This run uses the IHP SG13G2 PDK with a modified .lib file. The gates' delay, capacitance and power values were changed, so the results differ from those of the original IHP SG13G2. The other PDK files (.lef, .gds, wire RC) are unchanged.

### src/rtl/pixel_motion_pkg.sv
// Shared types for the pixel motion controller: FSM states and key bit positions.
package pixel_motion_pkg;

  typedef enum logic [1:0] {IDLE, DELAY, REPEAT} state_t;

  localparam int UP    = 3;
  localparam int DOWN  = 2;
  localparam int LEFT  = 1;
  localparam int RIGHT = 0;

endpackage

### src/rtl/pixel_motion_controller_key_sync.sv
// Two-flop synchroniser for the raw buttons plus a one-cycle delayed copy
// so the controller can see when the held combination changes.
module key_sync (
  input  logic       clk,
  input  logic       rst,
  input  logic [3:0] key,
  output logic [3:0] key_s,
  output logic       key_chg
);

  logic [3:0] meta_q, sync_q, dly_q;

  always_ff @(posedge clk or negedge rst) begin
    if (!rst) begin
      meta_q <= '0;
      sync_q <= '0;
      dly_q  <= '0;
    end else begin
      meta_q <= key;
      sync_q <= meta_q;
      dly_q  <= sync_q;
    end
  end

  assign key_s   = sync_q;
  assign key_chg = (sync_q != dly_q);

endmodule

### src/rtl/pixel_motion_controller.sv
// Push-button driven object positioner: step on press, auto-repeat on hold,
// independent row/col axes with clamping to the visible area.
module pixel_motion_controller
  import pixel_motion_pkg::*;
#(
  parameter int COORD_W       = 11,
  parameter int H_RES         = 640,
  parameter int V_RES         = 480,
  parameter int OBJ_W         = 16,
  parameter int OBJ_H         = 16,
  parameter int STEP          = 4,
  parameter int HOLD_CYCLES   = 2**20,
  parameter int REPEAT_CYCLES = 2**18,
  parameter int INIT_ROW      = 232,
  parameter int INIT_COL      = 312
) (
  input  logic               clk,
  input  logic               rst,
  input  logic [3:0]         key,
  output logic [COORD_W-1:0] obj_row,
  output logic [COORD_W-1:0] obj_col,
  output logic               moving,
  output logic [3:0]         at_edge
);

  localparam int ROW_MAX = V_RES - OBJ_H;
  localparam int COL_MAX = H_RES - OBJ_W;
  localparam int CNT_MAX = (HOLD_CYCLES > REPEAT_CYCLES) ? HOLD_CYCLES : REPEAT_CYCLES;
  localparam int CNT_W   = (CNT_MAX > 1) ? $clog2(CNT_MAX) : 1;

  localparam logic [CNT_W-1:0]   HOLD_TC   = CNT_W'(HOLD_CYCLES - 1);
  localparam logic [CNT_W-1:0]   REPEAT_TC = CNT_W'(REPEAT_CYCLES - 1);
  localparam logic [COORD_W:0]   STEP_X    = (COORD_W+1)'(STEP);
  localparam logic [COORD_W:0]   ROW_LIM   = (COORD_W+1)'(ROW_MAX);
  localparam logic [COORD_W:0]   COL_LIM   = (COORD_W+1)'(COL_MAX);
  localparam logic [COORD_W-1:0] ROW_MAX_C = COORD_W'(ROW_MAX);
  localparam logic [COORD_W-1:0] COL_MAX_C = COORD_W'(COL_MAX);
  localparam logic [3:0] AT_EDGE_INIT = {INIT_ROW == 0, INIT_ROW == ROW_MAX,
                                         INIT_COL == 0, INIT_COL == COL_MAX};

  if (OBJ_W < 1 || OBJ_W > H_RES || OBJ_H < 1 || OBJ_H > V_RES) begin : g_bad_obj
    $fatal(1, "pixel_motion_controller: object size out of range");
  end
  if (STEP < 1 || STEP >= 2**COORD_W) begin : g_bad_step
    $fatal(1, "pixel_motion_controller: STEP out of range");
  end
  if (INIT_ROW < 0 || INIT_ROW > ROW_MAX || INIT_COL < 0 || INIT_COL > COL_MAX ||
      ROW_MAX >= 2**COORD_W || COL_MAX >= 2**COORD_W) begin : g_bad_init
    $fatal(1, "pixel_motion_controller: INIT position or bounds out of range");
  end
  if (HOLD_CYCLES < 1 || REPEAT_CYCLES < 1) begin : g_bad_timing
    $fatal(1, "pixel_motion_controller: hold/repeat cycles must be >= 1");
  end

  logic [3:0] key_s;
  logic       key_chg;

  key_sync u_key_sync (
    .clk     (clk),
    .rst     (rst),
    .key     (key),
    .key_s   (key_s),
    .key_chg (key_chg)
  );

  state_t             state_q, state_d;
  logic [CNT_W-1:0]   cnt_q, cnt_d;
  logic [COORD_W-1:0] row_q, row_d, col_q, col_d;
  logic               moving_q, moving_d;
  logic [3:0]         at_edge_q, at_edge_d;
  logic               step_en;
  logic               v_dec, v_inc, h_dec, h_inc;

  // Widened by one bit so neither the decrement nor the increment can wrap.
  function automatic logic [COORD_W-1:0] axis_next(input logic [COORD_W-1:0] pos,
                                                   input logic dec, input logic inc,
                                                   input logic [COORD_W:0] lim);
    logic [COORD_W:0] p;
    p = {1'b0, pos};
    axis_next = pos;
    if (dec)
      axis_next = (p < STEP_X) ? '0 : COORD_W'(p - STEP_X);
    else if (inc)
      axis_next = ((p + STEP_X) > lim) ? COORD_W'(lim) : COORD_W'(p + STEP_X);
  endfunction

  always_comb begin
    state_d = state_q;
    cnt_d   = cnt_q;
    step_en = 1'b0;
    unique case (state_q)
      IDLE: begin
        if (key_s != '0) begin
          step_en = 1'b1;
          cnt_d   = '0;
          state_d = DELAY;
        end
      end
      DELAY, REPEAT: begin
        if (key_s == '0) begin
          cnt_d   = '0;
          state_d = IDLE;
        end else if (key_chg) begin
          step_en = 1'b1;
          cnt_d   = '0;
          state_d = DELAY;
        end else if (cnt_q == ((state_q == DELAY) ? HOLD_TC : REPEAT_TC)) begin
          step_en = 1'b1;
          cnt_d   = '0;
          state_d = REPEAT;
        end else begin
          cnt_d = cnt_q + 1'b1;
        end
      end
      default: begin
        cnt_d   = '0;
        state_d = IDLE;
      end
    endcase
  end

  // Opposing keys on one axis cancel; the other axis still moves.
  always_comb begin
    v_dec     = step_en & key_s[UP]    & ~key_s[DOWN];
    v_inc     = step_en & key_s[DOWN]  & ~key_s[UP];
    h_dec     = step_en & key_s[LEFT]  & ~key_s[RIGHT];
    h_inc     = step_en & key_s[RIGHT] & ~key_s[LEFT];
    row_d     = axis_next(row_q, v_dec, v_inc, ROW_LIM);
    col_d     = axis_next(col_q, h_dec, h_inc, COL_LIM);
    moving_d  = (state_d != IDLE);
    at_edge_d = {row_d == '0, row_d == ROW_MAX_C, col_d == '0, col_d == COL_MAX_C};
  end

  always_ff @(posedge clk or negedge rst) begin
    if (!rst) begin
      state_q   <= IDLE;
      cnt_q     <= '0;
      row_q     <= COORD_W'(INIT_ROW);
      col_q     <= COORD_W'(INIT_COL);
      moving_q  <= 1'b0;
      at_edge_q <= AT_EDGE_INIT;
    end else begin
      state_q   <= state_d;
      cnt_q     <= cnt_d;
      row_q     <= row_d;
      col_q     <= col_d;
      moving_q  <= moving_d;
      at_edge_q <= at_edge_d;
    end
  end

  assign obj_row = row_q;
  assign obj_col = col_q;
  assign moving  = moving_q;
  assign at_edge = at_edge_q;

endmodule

### config.mk
export PLATFORM = ihp-sg13g2
export DESIGN_NAME = pixel_motion_controller
export DESIGN_NICKNAME = d
export VERILOG_FILES = /design/src/rtl/pixel_motion_pkg.sv /design/src/rtl/pixel_motion_controller_key_sync.sv /design/src/rtl/pixel_motion_controller.sv
export SDC_FILE = /design/constraint.sdc
export NUM_CORES = 1
export LEC_CHECK = 0
export BUFFER_PORTS_ARGS = -buffer_cell sg13g2_buf_2
export CORE_MARGIN = 25
export CORE_UTILIZATION = 55
export CTS_CLUSTER_SIZE = 7
export DETAILED_ROUTE_END_ITERATION = 10
export LIB_FILES = /design/modified/sg13g2_stdcell_typ_1p20V_25C.lib
export MAX_ROUTING_LAYER = Metal4
export PLACE_DENSITY = 0.84
export SYNTH_ARGS = -nofsm -noshare
export SYNTH_HDL_FRONTEND = slang
export SYNTH_SLANG_ARGS = --single-unit
### constraint.sdc
create_clock -name clk -period 1.5 [get_ports clk]
set_input_delay 0.075 -clock clk [delete_from_list [all_inputs] [get_ports clk]]
set_output_delay 0.075 -clock clk [all_outputs]
set_load 0.02 [all_outputs]
### ihp-sg13g2_excerpts/config.mk
# Some lines of ihp-sg13g2/config.mk
# The design's config.mk overrides what is set with ?=.
export DONT_USE_CELLS += \
sg13g2_lgcp_1 \
sg13g2_sighold \
sg13g2_slgcp_1 \
sg13g2_dfrbp_2
export CORE_MARGIN ?= 17.5
export PLACE_DENSITY ?= 0.65
export MIN_ROUTING_LAYER    ?= Metal2
export MAX_ROUTING_LAYER    ?= Metal5
### ihp-sg13g2_excerpts/tech.lef
# Some lines of ihp-sg13g2/lef/sg13g2_tech.lef
LAYER Metal1
  TYPE ROUTING ;
  DIRECTION HORIZONTAL ;
  PITCH 0.42 ;
  WIDTH 0.16 ;
END Metal1
LAYER Metal2
  TYPE ROUTING ;
  DIRECTION VERTICAL ;
  PITCH 0.48 ;
  WIDTH 0.20 ;
END Metal2
LAYER Metal3
  TYPE ROUTING ;
  DIRECTION HORIZONTAL ;
  PITCH 0.42 ;
  WIDTH 0.20 ;
END Metal3
LAYER Metal4
  TYPE ROUTING ;
  DIRECTION VERTICAL ;
  PITCH 0.48 ;
  WIDTH 0.20 ;
END Metal4
LAYER Metal5
  TYPE ROUTING ;
  DIRECTION HORIZONTAL ;
  PITCH 0.42 ;
  WIDTH 0.20 ;
END Metal5
# Some lines of ihp-sg13g2/lef/sg13g2_stdcell.lef
SITE CoreSite
  CLASS CORE ;
  SIZE 0.48 BY 3.78 ;
END CoreSite
### ihp-sg13g2_excerpts/setRC.tcl
# Some lines of ihp-sg13g2/setRC.tcl
# kohm/um and pF/um, for estimates until the routed wires are extracted.
set_layer_rc -layer Metal2 -resistance 2.53519E-03 -capacitance 1.69121E-04
set_layer_rc -layer Metal3 -resistance 1.54329E-03 -capacitance 1.82832E-04
set_layer_rc -layer Metal4 -resistance 6.31424E-04 -capacitance 1.66454E-04
set_layer_rc -layer Metal5 -resistance 6.84051E-04 -capacitance 8.57431E-05
set_wire_rc -signal -resistance 2.07259E-03 -capacitance 1.73072E-04
set_wire_rc -clock -resistance 2.48603E-03 -capacitance 1.44812E-04
### ihp-sg13g2_excerpts/modified/cells.lib
/* modified .lib (not the original values) */
/* An excerpt, not the whole library; the values are the modified ones that the flow read. Cells:
   for some kinds of gate, the type with the most total area after synthesis. It also covers part of
   the worst setup path after layout. Some of that path's arcs have their delay table, with only the
   index points near the path's slews and loads. Where several tables fit an arc's edges, the
   slowest sets its delay; tables that set no delay on this path are left out. Further tables are
   examples, with their first few index points only. Everything else is left out. */
/* /design/modified/sg13g2_stdcell_typ_1p20V_25C.lib (modified) */
library (sg13g2_stdcell_typ_1p20V_25C) {
  delay_model : table_lookup;
  capacitive_load_unit (1,pf);
  leakage_power_unit : "1pW";
  time_unit : "1ns";
  voltage_unit : "1V";
  nom_voltage : 1.2;
  power_lut_template (POWER_7x7ds1) {
    variable_1 : input_transition_time;
    variable_2 : total_output_net_capacitance;
  }
  lu_table_template (TIMING_DELAY_7x7ds1) {
    variable_1 : input_net_transition;
    variable_2 : total_output_net_capacitance;
  }
  power_lut_template (passive_POWER_7x1ds1) {
    variable_1 : input_transition_time;
  }
  cell (sg13g2_a21oi_1) {
    area : 9.072;
    cell_leakage_power : 84.713;
    pin (Y) {
      direction : "output";
      function : "!((A1*A2)+B1)";
      internal_power () {
        related_pin : "B1";
        rise_power (POWER_7x7ds1) {
          index_1 ("0.0186, 0.0966");
          index_2 ("0.001, 0.0234");
          values ( \
            "0.00171973, 0.00206285", \
            "0.00167415, 0.00187201" \
          );
        }
      }
    }
    pin (A1) {
      direction : "input";
      capacitance : 0.00283308;
    }
    pin (A2) {
      direction : "input";
      capacitance : 0.00286652;
    }
    pin (B1) {
      direction : "input";
      capacitance : 0.00270559;
    }
  }
  cell (sg13g2_a221oi_1) {
    area : 14.5152;
    pin (Y) {
      direction : "output";
      function : "!((A1*A2)+(B1*B2)+C1)";
      timing () {
        related_pin : "C1";
        timing_sense : negative_unate;
        timing_type : combinational;
        when : "(!A1 * !A2 * B1 * !B2)";
        cell_rise (TIMING_DELAY_7x7ds1) {
          index_1 ("0.0186, 0.0966");
          index_2 ("0.001, 0.0234");
          values ( \
            "0.0377179, 0.141289", \
            "0.0553247, 0.161312" \
          );
        }
      }
    }
    pin (A1) {
      direction : "input";
      capacitance : 0.00278856;
    }
    pin (A2) {
      direction : "input";
      capacitance : 0.00282232;
    }
    pin (B1) {
      direction : "input";
      capacitance : 0.00274906;
    }
    pin (B2) {
      direction : "input";
      capacitance : 0.00283935;
    }
    pin (C1) {
      direction : "input";
      capacitance : 0.00268455;
    }
  }
  cell (sg13g2_and2_1) {
    area : 9.072;
    cell_leakage_power : 118.345;
    pin (X) {
      direction : "output";
      function : "(A*B)";
      timing () {
        related_pin : "A";
        timing_sense : positive_unate;
        timing_type : combinational;
        cell_rise (TIMING_DELAY_7x7ds1) {
          index_1 ("0.0186, 0.0966, 0.174");
          index_2 ("0.001, 0.0234");
          values ( \
            "0.0417674, 0.0851017", \
            "0.0620469, 0.105994", \
            "0.0753549, 0.119823" \
          );
        }
      }
    }
    pin (A) {
      direction : "input";
      capacitance : 0.00183064;
    }
    pin (B) {
      direction : "input";
      capacitance : 0.00182601;
    }
  }
  cell (sg13g2_buf_1) {
    area : 7.2576;
    cell_leakage_power : 81.6346;
    pin (X) {
      direction : "output";
      function : "A";
      timing () {
        related_pin : "A";
        timing_sense : positive_unate;
        timing_type : combinational;
        cell_fall (TIMING_DELAY_7x7ds1) {
          index_1 ("0.0186, 0.0966");
          index_2 ("0.001, 0.0234, 0.039");
          values ( \
            "0.030565, 0.0625768, 0.0828089", \
            "0.0495792, 0.0824389, 0.102709" \
          );
        }
      }
    }
    pin (A) {
      direction : "input";
      capacitance : 0.00215022;
    }
  }
  cell (sg13g2_dfrbpq_1) {
    area : 48.9888;
    cell_leakage_power : 520.726;
    pin (Q) {
      direction : "output";
      function : "IQ";
      timing () {
        related_pin : "CLK";
        timing_sense : non_unate;
        timing_type : rising_edge;
        cell_rise (TIMING_DELAY_7x7ds1) {
          index_1 ("0.0186, 0.0966");
          index_2 ("0.001, 0.0234");
          values ( \
            "0.146933, 0.208263", \
            "0.18225, 0.24412" \
          );
        }
      }
    }
    pin (CLK) {
      direction : "input";
      capacitance : 0.00238192;
      internal_power () {
        rise_power (passive_POWER_7x1ds1) {
          index_1 ("0.0186, 0.0966, 0.174");
          values ( \
            "0.00629668, 0.00607648, 0.00609153" \
          );
        }
      }
    }
    pin (D) {
      direction : "input";
      capacitance : 0.00122087;
    }
    pin (RESET_B) {
      direction : "input";
      capacitance : 0.00437453;
    }
    ff (IQ,IQN) {
      clear : "RESET_B'";
      clocked_on : "CLK";
      next_state : "D";
    }
  }
  cell (sg13g2_inv_1) {
    area : 5.4432;
    cell_leakage_power : 61.1131;
    pin (Y) {
      direction : "output";
      function : "!(A)";
      timing () {
        related_pin : "A";
        timing_sense : negative_unate;
        timing_type : combinational;
        cell_rise (TIMING_DELAY_7x7ds1) {
          index_1 ("0.0186, 0.0966, 0.174");
          index_2 ("0.001, 0.0234");
          values ( \
            "0.010488, 0.0432974", \
            "0.020315, 0.0649633", \
            "0.0252242, 0.0821253" \
          );
        }
      }
    }
    pin (A) {
      direction : "input";
      capacitance : 0.00197854;
    }
  }
  cell (sg13g2_mux4_1) {
    area : 38.1024;
    cell_leakage_power : 599.818;
    pin (X) {
      direction : "output";
      function : "(A0*(!S0*!S1))+(A1*(S0*!S1))+(A2*(!S0*S1))+(A3*(S0*S1))";
      timing () {
        related_pin : "A3";
        timing_sense : positive_unate;
        timing_type : combinational;
        cell_rise (TIMING_DELAY_7x7ds1) {
          index_1 ("0.0186, 0.0966");
          index_2 ("0.001, 0.0234, 0.039");
          values ( \
            "0.112125, 0.177252, 0.213783", \
            "0.140942, 0.206211, 0.24267" \
          );
        }
      }
    }
    pin (A0) {
      direction : "input";
      capacitance : 0.0019755;
    }
    pin (A1) {
      direction : "input";
      capacitance : 0.00195942;
    }
    pin (A2) {
      direction : "input";
      capacitance : 0.00197455;
    }
    pin (A3) {
      direction : "input";
      capacitance : 0.0020184;
    }
    pin (S0) {
      direction : "input";
      capacitance : 0.00585663;
    }
    pin (S1) {
      direction : "input";
      capacitance : 0.00356282;
    }
  }
  cell (sg13g2_nand2_1) {
    area : 7.2576;
    cell_leakage_power : 73.9335;
    pin (Y) {
      direction : "output";
      function : "!(A*B)";
    }
    pin (A) {
      direction : "input";
      capacitance : 0.0026262;
    }
    pin (B) {
      direction : "input";
      capacitance : 0.00271009;
    }
  }
  cell (sg13g2_nand4_1) {
    area : 10.8864;
    pin (Y) {
      direction : "output";
      function : "!(A*B*C*D)";
      timing () {
        related_pin : "A";
        timing_sense : negative_unate;
        timing_type : combinational;
        cell_fall (TIMING_DELAY_7x7ds1) {
          index_1 ("0.0186, 0.0966");
          index_2 ("0.001, 0.0234");
          values ( \
            "0.0422852, 0.174795", \
            "0.06163, 0.199431" \
          );
        }
      }
    }
    pin (A) {
      direction : "input";
      capacitance : 0.00261264;
    }
    pin (B) {
      direction : "input";
      capacitance : 0.00273941;
    }
    pin (C) {
      direction : "input";
      capacitance : 0.00275645;
    }
    pin (D) {
      direction : "input";
      capacitance : 0.0027294;
    }
  }
  cell (sg13g2_nor2_1) {
    area : 7.2576;
    cell_leakage_power : 65.5096;
    pin (Y) {
      direction : "output";
      function : "!(A+B)";
    }
    pin (A) {
      direction : "input";
      capacitance : 0.00310149;
    }
    pin (B) {
      direction : "input";
      capacitance : 0.00297744;
    }
  }
  cell (sg13g2_nor2b_1) {
    area : 9.072;
    pin (Y) {
      direction : "output";
      function : "!(A+!B_N)";
      timing () {
        related_pin : "B_N";
        timing_sense : positive_unate;
        timing_type : combinational;
        cell_rise (TIMING_DELAY_7x7ds1) {
          index_1 ("0.0966, 0.174");
          index_2 ("0.001, 0.0234");
          values ( \
            "0.0748546, 0.168259", \
            "0.0901622, 0.183695" \
          );
        }
      }
    }
    pin (A) {
      direction : "input";
      capacitance : 0.00298195;
    }
    pin (B_N) {
      direction : "input";
      capacitance : 0.00231125;
    }
  }
  cell (sg13g2_o21ai_1) {
    area : 9.072;
    cell_leakage_power : 115.242;
    pin (Y) {
      direction : "output";
      function : "!((A1+A2)*B1)";
      timing () {
        related_pin : "A1";
        timing_sense : negative_unate;
        timing_type : combinational;
        cell_rise (TIMING_DELAY_7x7ds1) {
          index_1 ("0.0186, 0.0966");
          index_2 ("0.001, 0.0234, 0.039");
          values ( \
            "0.0454522, 0.152066, 0.225069", \
            "0.0648368, 0.174102, 0.247297" \
          );
        }
      }
      internal_power () {
        related_pin : "B1";
        rise_power (POWER_7x7ds1) {
          index_1 ("0.0186, 0.0966, 0.174");
          index_2 ("0.001, 0.0234");
          values ( \
            "0.00113925, 0.00148473", \
            "0.00103608, 0.00132595", \
            "0.00113583, 0.00122864" \
          );
        }
      }
    }
    pin (A1) {
      direction : "input";
      capacitance : 0.00316926;
    }
    pin (A2) {
      direction : "input";
      capacitance : 0.00314016;
    }
    pin (B1) {
      direction : "input";
      capacitance : 0.00301705;
    }
  }
  cell (sg13g2_or2_1) {
    area : 9.072;
    cell_leakage_power : 152.81;
    pin (X) {
      direction : "output";
      function : "(A+B)";
      timing () {
        related_pin : "A";
        timing_sense : positive_unate;
        timing_type : combinational;
        cell_rise (TIMING_DELAY_7x7ds1) {
          index_1 ("0.0186, 0.0966, 0.174");
          index_2 ("0.001, 0.0234, 0.039");
          values ( \
            "0.0462207, 0.10032, 0.135935", \
            "0.0766949, 0.131223, 0.166881", \
            "0.0963475, 0.151588, 0.187213" \
          );
        }
      }
    }
    pin (A) {
      direction : "input";
      capacitance : 0.00246875;
    }
    pin (B) {
      direction : "input";
      capacitance : 0.00229712;
    }
  }
  cell (sg13g2_xnor2_1) {
    area : 14.5152;
    cell_leakage_power : 146.075;
    pin (Y) {
      direction : "output";
      function : "!(A^B)";
      timing () {
        related_pin : "A";
        timing_sense : non_unate;
        timing_type : combinational;
        cell_rise (TIMING_DELAY_7x7ds1) {
          index_1 ("0.0186, 0.0966");
          index_2 ("0.001, 0.0234, 0.039");
          values ( \
            "0.0299179, 0.102528, 0.151991", \
            "0.0450658, 0.120221, 0.169883" \
          );
        }
      }
    }
    pin (A) {
      direction : "input";
      capacitance : 0.00432878;
    }
    pin (B) {
      direction : "input";
      capacitance : 0.003918;
    }
  }
}
(results with the modified .lib)
Yosys cells after proc, flatten, opt, wreduce, memory -nomap -nowiden
Cells that the tools add are included.
{"block": "classes", "addsub": 5, "magnitude_cmp": 4, "eq_ne": 7, "n_mux": 24, "bitwise": 12, "reduce_logical": 7}
{"cell": "20-bit 2-to-1 mux", "n": 5}
{"cell": "11-bit 2-to-1 mux", "n": 8}
{"cell": "20-bit case mux with 2 select lines", "n": 1}
{"cell": "11-bit by 3-bit adder with 12-bit output, second input constant", "n": 2}
{"cell": "11-bit zero test", "n": 2}
{"cell": "11-bit by 3-bit < comparator with 1-bit output, second input constant", "n": 2}
{"cell": "11-bit by 3-bit subtractor with 11-bit output, second input constant", "n": 2}
{"cell": "20-bit by 1-bit adder with 20-bit output, second input constant", "n": 1}
{"cell": "20-bit equality test", "n": 1}
{"cell": "12-bit by 10-bit greater-than comparator with 1-bit output, second input constant", "n": 1}
{"cell": "12-bit by 9-bit greater-than comparator with 1-bit output, second input constant", "n": 1}
{"cell": "11-bit by 10-bit equality test with 1-bit output, second input constant", "n": 1}
{"cell": "11-bit by 9-bit equality test with 1-bit output, second input constant", "n": 1}
{"cell": "1-bit bitwise AND", "n": 8}
{"cell": "2-bit 2-to-1 mux", "n": 4}
{"cell": "4-bit zero test", "n": 1}
{"cell": "1-bit 2-to-1 mux", "n": 4}
{"cell": "4-bit != test", "n": 1}
{"cell": "1-bit inverter", "n": 4}
{"cell": "2-bit case mux with 2 select lines", "n": 1}
{"cell": "4-bit nonzero test", "n": 1}
{"cell": "2-bit by 1-bit equality test with 1-bit output, second input constant", "n": 1}
{"cell": "2-bit equality test, second input constant", "n": 1}
{"cell": "2-bit zero test", "n": 1}
{"cell": "4 further kinds", "n": 4}
{"block": "word_totals", "register_bits": 61, "in_bits": 6, "out_inout_bits": 27, "wordCells": 68}

Logic depth before layout (Yosys ltp)
{"block": "logic_depth", "word_depth": 12, "depth_mapped": 13, "depth_no_buf": 9}

By module
From an unflattened synthesis, not the netlist that was laid out.
{"block": "hier_totals", "cells_unflattened": 415, "hier_area_um2": 6359.0}
{"mod": "pixel_motion_controller", "n_inst": 1, "cells_each": 398, "area_each_um2": 5702.2, "seq_area_each_um2": 2400.5}
{"mod": "key_sync", "n_inst": 1, "cells_each": 17, "area_each_um2": 656.8, "seq_area_each_um2": 587.9}

Worst setup path after synthesis
No wires, ideal clock.
{"block": "synth_path", "path_type": "register to register", "startpoint": "reg cnt_q[0]", "endpoint": "reg at_edge_q[2], in the netlist at_edge[2]", "setup_time_ns": 0.122, "arrival_ns": 1.070, "t_required_ns": 1.378, "slack_ns": 0.308, "stages_incl_launch_ff": 11, "path_buffers": 2, "synth_period_minus_slack_ns": 1.192, "cell_sequence": "dfrbpq_1 > buf_8 > nand3_1 > nor4_2 > nand3b_1 > a21o_1 > buf_4 > nor3_2 > mux4_1 > nand4_1 > nor4_1"}
{"block": "synth_via", "elab_chain_len": 10, "word_cells_on_any_way": 12, "classes_between": "eq/ne (2); mux (6); bitwise (4)"}
{"element": "start, declared", "line_no": "pixel_motion_controller.sv:67", "source": "logic [CNT_W-1:0] cnt_q, cnt_d;"}
{"element": "start signal, assigned", "line_no": "pixel_motion_controller.sv:144", "source": "cnt_q <= cnt_d;"}
{"element": "20-bit equality test (*)", "line_no": "pixel_motion_controller.sv:107", "source": "end else if (cnt_q == ((state_q == DELAY) ? HOLD_TC : REPEAT_TC)) begin"}
{"element": "1-bit 2-to-1 mux (*)", "line_no": "pixel_motion_controller.sv:107"}
{"element": "1-bit 2-to-1 mux (*)", "line_no": "pixel_motion_controller.sv:103", "source": "end else if (key_chg) begin"}
{"element": "1-bit 2-to-1 mux (*)", "line_no": "pixel_motion_controller.sv:100", "source": "if (key_s == '0) begin"}
{"element": "1-bit case mux with 2 select lines (*)", "line_no": "pixel_motion_controller.sv:91", "source": "unique case (state_q)"}
{"element": "1-bit bitwise AND (2 in series)", "line_no": "pixel_motion_controller.sv:125", "source": "v_inc = step_en & key_s[DOWN] & ~key_s[UP];"}
{"element": "11-bit 2-to-1 mux", "line_no": "pixel_motion_controller.sv:83", "source": "else if (inc)"}
{"element": "11-bit 2-to-1 mux (*)", "line_no": "pixel_motion_controller.sv:81", "source": "if (dec)"}
{"element": "11-bit by 9-bit equality test with 1-bit output (*)", "line_no": "pixel_motion_controller.sv:131", "source": "at_edge_d = {row_d == '0, row_d == ROW_MAX_C, col_d == '0, col_d == COL_MAX_C};"}
{"element": "net at_edge_d[2]", "line_no": "pixel_motion_controller.sv:70", "source": "logic [3:0] at_edge_q, at_edge_d;"}
{"element": "end signal, assigned", "line_no": "pixel_motion_controller.sv:148", "source": "at_edge_q <= at_edge_d;"}
{"element": "end, declared", "line_no": "pixel_motion_controller.sv:70"}
The timed path passes the listed nets; every way through them passes the cells marked *.
A chain may end at the register's enable or synchronous reset.

Worst setup path in the final report
{"block": "layout_path", "startpoint": "reg cnt_q[5]", "endpoint": "reg at_edge_q[3], in the netlist at_edge[3]"}
{"block": "layout_via", "elab_chain_len": 10, "word_cells_on_any_way": 12, "classes_between": "eq/ne (1); mux (6); bitwise (4); reduce/logical (1)"}
{"element": "20-bit equality test (*)", "line_no": "pixel_motion_controller.sv:107"}
{"element": "1-bit 2-to-1 mux (*)", "line_no": "pixel_motion_controller.sv:107"}
{"element": "1-bit 2-to-1 mux (*)", "line_no": "pixel_motion_controller.sv:103"}
{"element": "1-bit 2-to-1 mux (*)", "line_no": "pixel_motion_controller.sv:100"}
{"element": "1-bit case mux with 2 select lines (*)", "line_no": "pixel_motion_controller.sv:91"}
{"element": "1-bit bitwise AND (2 in series)", "line_no": "pixel_motion_controller.sv:125"}
{"element": "11-bit 2-to-1 mux", "line_no": "pixel_motion_controller.sv:83"}
{"element": "11-bit 2-to-1 mux (*)", "line_no": "pixel_motion_controller.sv:81"}
{"element": "11-bit zero test (*)", "line_no": "pixel_motion_controller.sv:131"}
{"element": "net at_edge_d[3]", "line_no": "pixel_motion_controller.sv:70"}
Marks and branches as above.

Cells and area after synthesis, for the excerpt's cell types
{"lib_cell": "dfrbpq_1", "n": 61, "total_area_um2": 2988.3}
{"lib_cell": "o21ai_1", "n": 50, "total_area_um2": 453.6}
{"lib_cell": "a21oi_1", "n": 40, "total_area_um2": 362.9}
{"lib_cell": "nor2_1", "n": 38, "total_area_um2": 275.8}
{"lib_cell": "nand2_1", "n": 33, "total_area_um2": 239.5}
{"lib_cell": "buf_1", "n": 27, "total_area_um2": 196.0}
{"lib_cell": "inv_1", "n": 33, "total_area_um2": 179.6}
{"lib_cell": "a221oi_1", "n": 10, "total_area_um2": 145.2}
{"lib_cell": "nand4_1", "n": 13, "total_area_um2": 141.5}
{"lib_cell": "nor2b_1", "n": 11, "total_area_um2": 99.8}
{"lib_cell": "and2_1", "n": 8, "total_area_um2": 72.6}
{"lib_cell": "xnor2_1", "n": 5, "total_area_um2": 72.6}
{"lib_cell": "or2_1", "n": 7, "total_area_um2": 63.5}
{"lib_cell": "mux4_1", "n": 1, "total_area_um2": 38.1}
{"lib_cell": "types not in the excerpt (19)", "n": 114, "total_area_um2": 1302.4}
{"lib_cell": "total", "n": 451, "total_area_um2": 6631.3}

Cell delays on the worst setup path of the routed design
Loads are pin plus wire capacitance. Wire resistance can move a delay away from a plain table lookup.
{"block": "layout_path_start", "path_type": "register to register", "launch_clk_at_ns": 0.1727}
{"lib_cell": "dfrbpq_1", "pins": "CLK to Q", "edge_in_out": "rise to rise", "wire_delay_in_ns": 0.0000, "input_transition_ns": 0.0143, "fanout": 5, "load_cap_pF": 0.0194, "cell_delay_ns": 0.1953, "out_arrival_ns": 0.3681}
{"lib_cell": "nand4_1", "pins": "C to Y", "edge_in_out": "rise to fall", "wire_delay_in_ns": 0.0001, "input_transition_ns": 0.0811, "fanout": 2, "load_cap_pF": 0.0120, "cell_delay_ns": 0.1395, "out_arrival_ns": 0.5076}
{"lib_cell": "nor4_2", "pins": "B to Y", "edge_in_out": "fall to rise", "wire_delay_in_ns": 0.0002, "input_transition_ns": 0.1215, "fanout": 2, "load_cap_pF": 0.0082, "cell_delay_ns": 0.1285, "out_arrival_ns": 0.6363}
{"lib_cell": "buf_1", "pins": "A to X", "edge_in_out": "rise to rise", "wire_delay_in_ns": 0.0000, "input_transition_ns": 0.0943, "fanout": 6, "load_cap_pF": 0.0263, "cell_delay_ns": 0.0905, "out_arrival_ns": 0.7268}
{"lib_cell": "a221oi_1", "pins": "B1 to Y", "edge_in_out": "rise to fall", "wire_delay_in_ns": 0.0002, "input_transition_ns": 0.0658, "fanout": 3, "load_cap_pF": 0.0146, "cell_delay_ns": 0.0781, "out_arrival_ns": 0.8052}
{"lib_cell": "buf_1", "pins": "A to X", "edge_in_out": "fall to fall", "wire_delay_in_ns": 0.0002, "input_transition_ns": 0.0783, "fanout": 3, "load_cap_pF": 0.0144, "cell_delay_ns": 0.0645, "out_arrival_ns": 0.8698}
{"lib_cell": "a221oi_1", "pins": "C1 to Y", "edge_in_out": "fall to rise", "wire_delay_in_ns": 0.0002, "input_transition_ns": 0.0312, "fanout": 2, "load_cap_pF": 0.0076, "cell_delay_ns": 0.0710, "out_arrival_ns": 0.9411}
{"lib_cell": "nor2b_1", "pins": "B_N to Y", "edge_in_out": "rise to rise", "wire_delay_in_ns": 0.0001, "input_transition_ns": 0.0991, "fanout": 1, "load_cap_pF": 0.0043, "cell_delay_ns": 0.0893, "out_arrival_ns": 1.0304}
{"lib_cell": "mux4_1", "pins": "A3 to X", "edge_in_out": "rise to rise", "wire_delay_in_ns": 0.0000, "input_transition_ns": 0.0472, "fanout": 2, "load_cap_pF": 0.0062, "cell_delay_ns": 0.1379, "out_arrival_ns": 1.1684}
{"lib_cell": "nand4_1", "pins": "A to Y", "edge_in_out": "rise to fall", "wire_delay_in_ns": 0.0000, "input_transition_ns": 0.0384, "fanout": 2, "load_cap_pF": 0.0110, "cell_delay_ns": 0.1065, "out_arrival_ns": 1.2749}
{"lib_cell": "nor4_1", "pins": "C to Y", "edge_in_out": "fall to rise", "wire_delay_in_ns": 0.0002, "input_transition_ns": 0.1129, "fanout": 1, "load_cap_pF": 0.0050, "cell_delay_ns": 0.1231, "out_arrival_ns": 1.3982}
{"block": "layout_path_end", "arrival_ns": 1.3982, "t_required_ns": 1.5409, "slack_ns": 0.1427}

(results with the modified .lib)
==> impl_metrics.toml <==
[clock_network]
cts_max_path_buffers = 2
htree_num_levels = 4
cts_sinks = 61
path_clk_slew_ns = 0.02
root_buffer = "buf_4"
insertion_delay_ns = 0.17
cts_tree = "built"
cts_buffers = 17

[place]
placement.io_buffers = 32
dp_hpwl_um = 9560
dpl_worst_slack_ns = 0.107
place_congestion = 0.583

[sta]
setup_tns_ns = 0
rsz0062_at_grt = "false"
min_period_ns = 1.36
tightest_slew_ns = 0.230
fin_skew_ns = 0.00210
fin_ws_ns = 0.143
final_hold_viol_count = 0
drv_fanout = 1
period_share = 0.905
slew_headroom = 0.908
max_freq_ghz = 0.737
final_max_slew_viol_count = 0
finalSetupViolCount = 0
whs_ns = 0.0715

[worst_setup_path]
crit_buf_inv = 2
crit_slowest_cell = "dfrbpq_1"
arrival_ns = 1.40
crit_family = "simple AND/OR/NAND/NOR gates"
start_kind = "flip-flop"
endpoint = "at_edge[3]"
crit_chain = "nand4_1 > nor4_2 > buf_1 > a221oi_1 > buf_1 > a221oi_1 > nor2b_1 > mux4_1 > nand4_1 > nor4_1"
cp-startpoint = "cnt_q[5]"
reg2reg_to = "at_edge[3]"
cp_max_fo = 6
reg2reg_from = "cnt_q[5]"
r2r_cells = 10
critPathKind = "reg -> reg"
cp.depth = 10
r2r_setup_slack_ns = 0.14
max_stage_delay_ns = 0.20
crit_required_ns = 1.54
cp-end-kind = "flip-flop"

[synthesis]
synth.largest_area_cell = "dfrbpq_1"
synth.cell_area_mm2 = 0.00663
yosys.area.top_type_share = 0.451
syn_area_per_cell_um2 = 14.7
synth_nets = 457
yosysSeqAreaShare = 0.451
synthCells = 451
ys_top_cells_by_area = "dfrbpq_1 (45%), o21ai_1 (6.8%), a21oi_1 (5.5%), nor2_1 (4.2%), nand2_1 (3.6%)"
synth-warning-count = 1
synthDistinctLibCells = 33
ys.flop_type = "dfrbpq_1"
ys_seq_elements = 61

[detailed_routing]
drc = 0
drt-metal2-wl_um = 6680
dr.first_iter.drc_count = 403
vias_per_cell = 6.84
antenna_left = 0
first_pass_iters = 5
finalWirelength_um = 12700
route.metal3.wl_um = 5270
vias = 3538
metal4_length_um = 768
top_layer = "Metal4"
wl_per_cell_um = 24.6

[floorplan]
row_count = 28
start_util = 0.575
tap_cells = 0
coreArea_mm2 = 0.0115
dieWidth_um = 160
dieArea_mm2 = 0.0255
die_y_um = 160
boundaryPins = 33

[cells_and_area]
n_fill_cell = 572
diodes = 0
drive_gt1_frac = 0.120
fin_nets = 522
multi_input_area_mm2 = 0.00322
areaGrowthSynthToFinish_pct = 12.6
ff_latch_area_mm2 = 0.00299

[global_routing]
grt_overflow_total = 0
grt_pass1_vias = 3380
antenna_found_initial = 0
grt_max_degree = 17
grt_pass1_wl_um = 20800
gr-usage-all-layers = 0.0955

[pwr]
powerDensity_mw_per_mm2 = 477
vdd_drop_max_v = 0.00620
power_mw = 3.56
cellLeakagePower_nw = 260

[outcome]
failed_checks = "fanout limit"
outcome = "complete, but fails checks"

[job]
cap_violations = 0

[min_path]
hold_class = "in -> async"
cell families after synthesis:
group           Yosys count  share of synthesized area
buf+inv                  65                     0.0687
mux                       2                    0.00848
simple gates            190                      0.264
xor+xnor                  8                     0.0175
compound gates          125                      0.190
flops                    61                      0.451
worst min-delay path by stage:
stage,endpoint,slack (ns),cells past startpoint,startpoint
after floorplan,u_key_sync.meta_q[0],0.11,0,key[0]
after global placement,u_key_sync.meta_q[2],0.14,1,key[2]
after detailed placement,u_key_sync.meta_q[0],0.14,1,key[0]
after CTS,cnt_q[18],0.07,1,rst
after global routing,cnt_q[19],0.06,1,rst
final,cnt_q[18],0.07,1,rst
through the flow:
stage	cell area [µm²]	util	instances
2_1_floorplan	6630	-	451
3_3_place_gp	6930	0.601	490
3_5_place_dp	6930	0.601	490
4_1_cts	7420	0.643	514
5_1_grt	7470	0.648	517
6_report	7470	0.648	517
state kept, by name (all words and copies together) (netlist names):
name / count
state_q: 2
at_edge: 4
u_key_sync.meta_q: 4
cnt_q: 20
obj_col: 11
u_key_sync.dly_q: 4
moving: 1
obj_row: 11
u_key_sync.key_s: 4
routing by layer:
metal / global-route usage / vias to the layer above
Metal4: 0 / 0
Metal1: - / 1764
Metal2: 0.183 / 1599
Metal3: 0.102 / 175
Metal5: - / -
placed cells by master, fill, tap and decap left out, drive strengths merged:
master       instances
buf                 94
dfrbpq              61
o21ai               50
a21oi               41
nor2                38
inv                 33
nand2               33
nand2b              19
nand3               16
nor4                15
a21o                14
nand4               13
nor2b               11
nor3                11
a22oi               10
a221oi              10
and2                 8
nand3b               8
or2                  7
xnor2                5
and4                 4
dlygate4sd3          4
or3                  3
xor2                 3
and3                 3
or4                  1
mux2                 1
mux4                 1
area by class of cell:
class / instances / share of cell area
Clock buffer: 20 / 0.0561
Inverter: 33 / 0.0241
Sequential cell: 61 / 0.400
Multi-Input combinational cell: 325 / 0.431
Timing Repair Buffer: 78 / 0.0892
power breakdown:
part	switching (mW)	internal (mW)
combinational	0.612	0.328
sequential	0.148	1.39
clock	0.418	0.665
cells in the mapped netlist (2+ instances only):
cell,n
a21o_1,14
a21oi_1,40
a221oi_1,10
a22oi_1,10
and2_1,8
and3_1,3
and4_1,4
buf_1,27
buf_2,2
buf_8,2
dfrbpq_1,61
inv_1,33
nand2_1,33
nand2b_1,19
nand3_1,16
nand3b_1,8
nand4_1,13
nor2_1,38
nor2b_1,11
nor3_1,10
nor4_1,13
nor4_2,2
o21ai_1,50
or2_1,7
or3_1,3
xnor2_1,5
xor2_1,3
repair_timing:
action	4_1_cts	5_1_grt
hold buffers	4	0
endpoints found under the hold margin	4	0
resized for setup	0	3
setup endpoints to repair	0	3
setup buffers	0	3
Power figures use the tool's default switching activity.
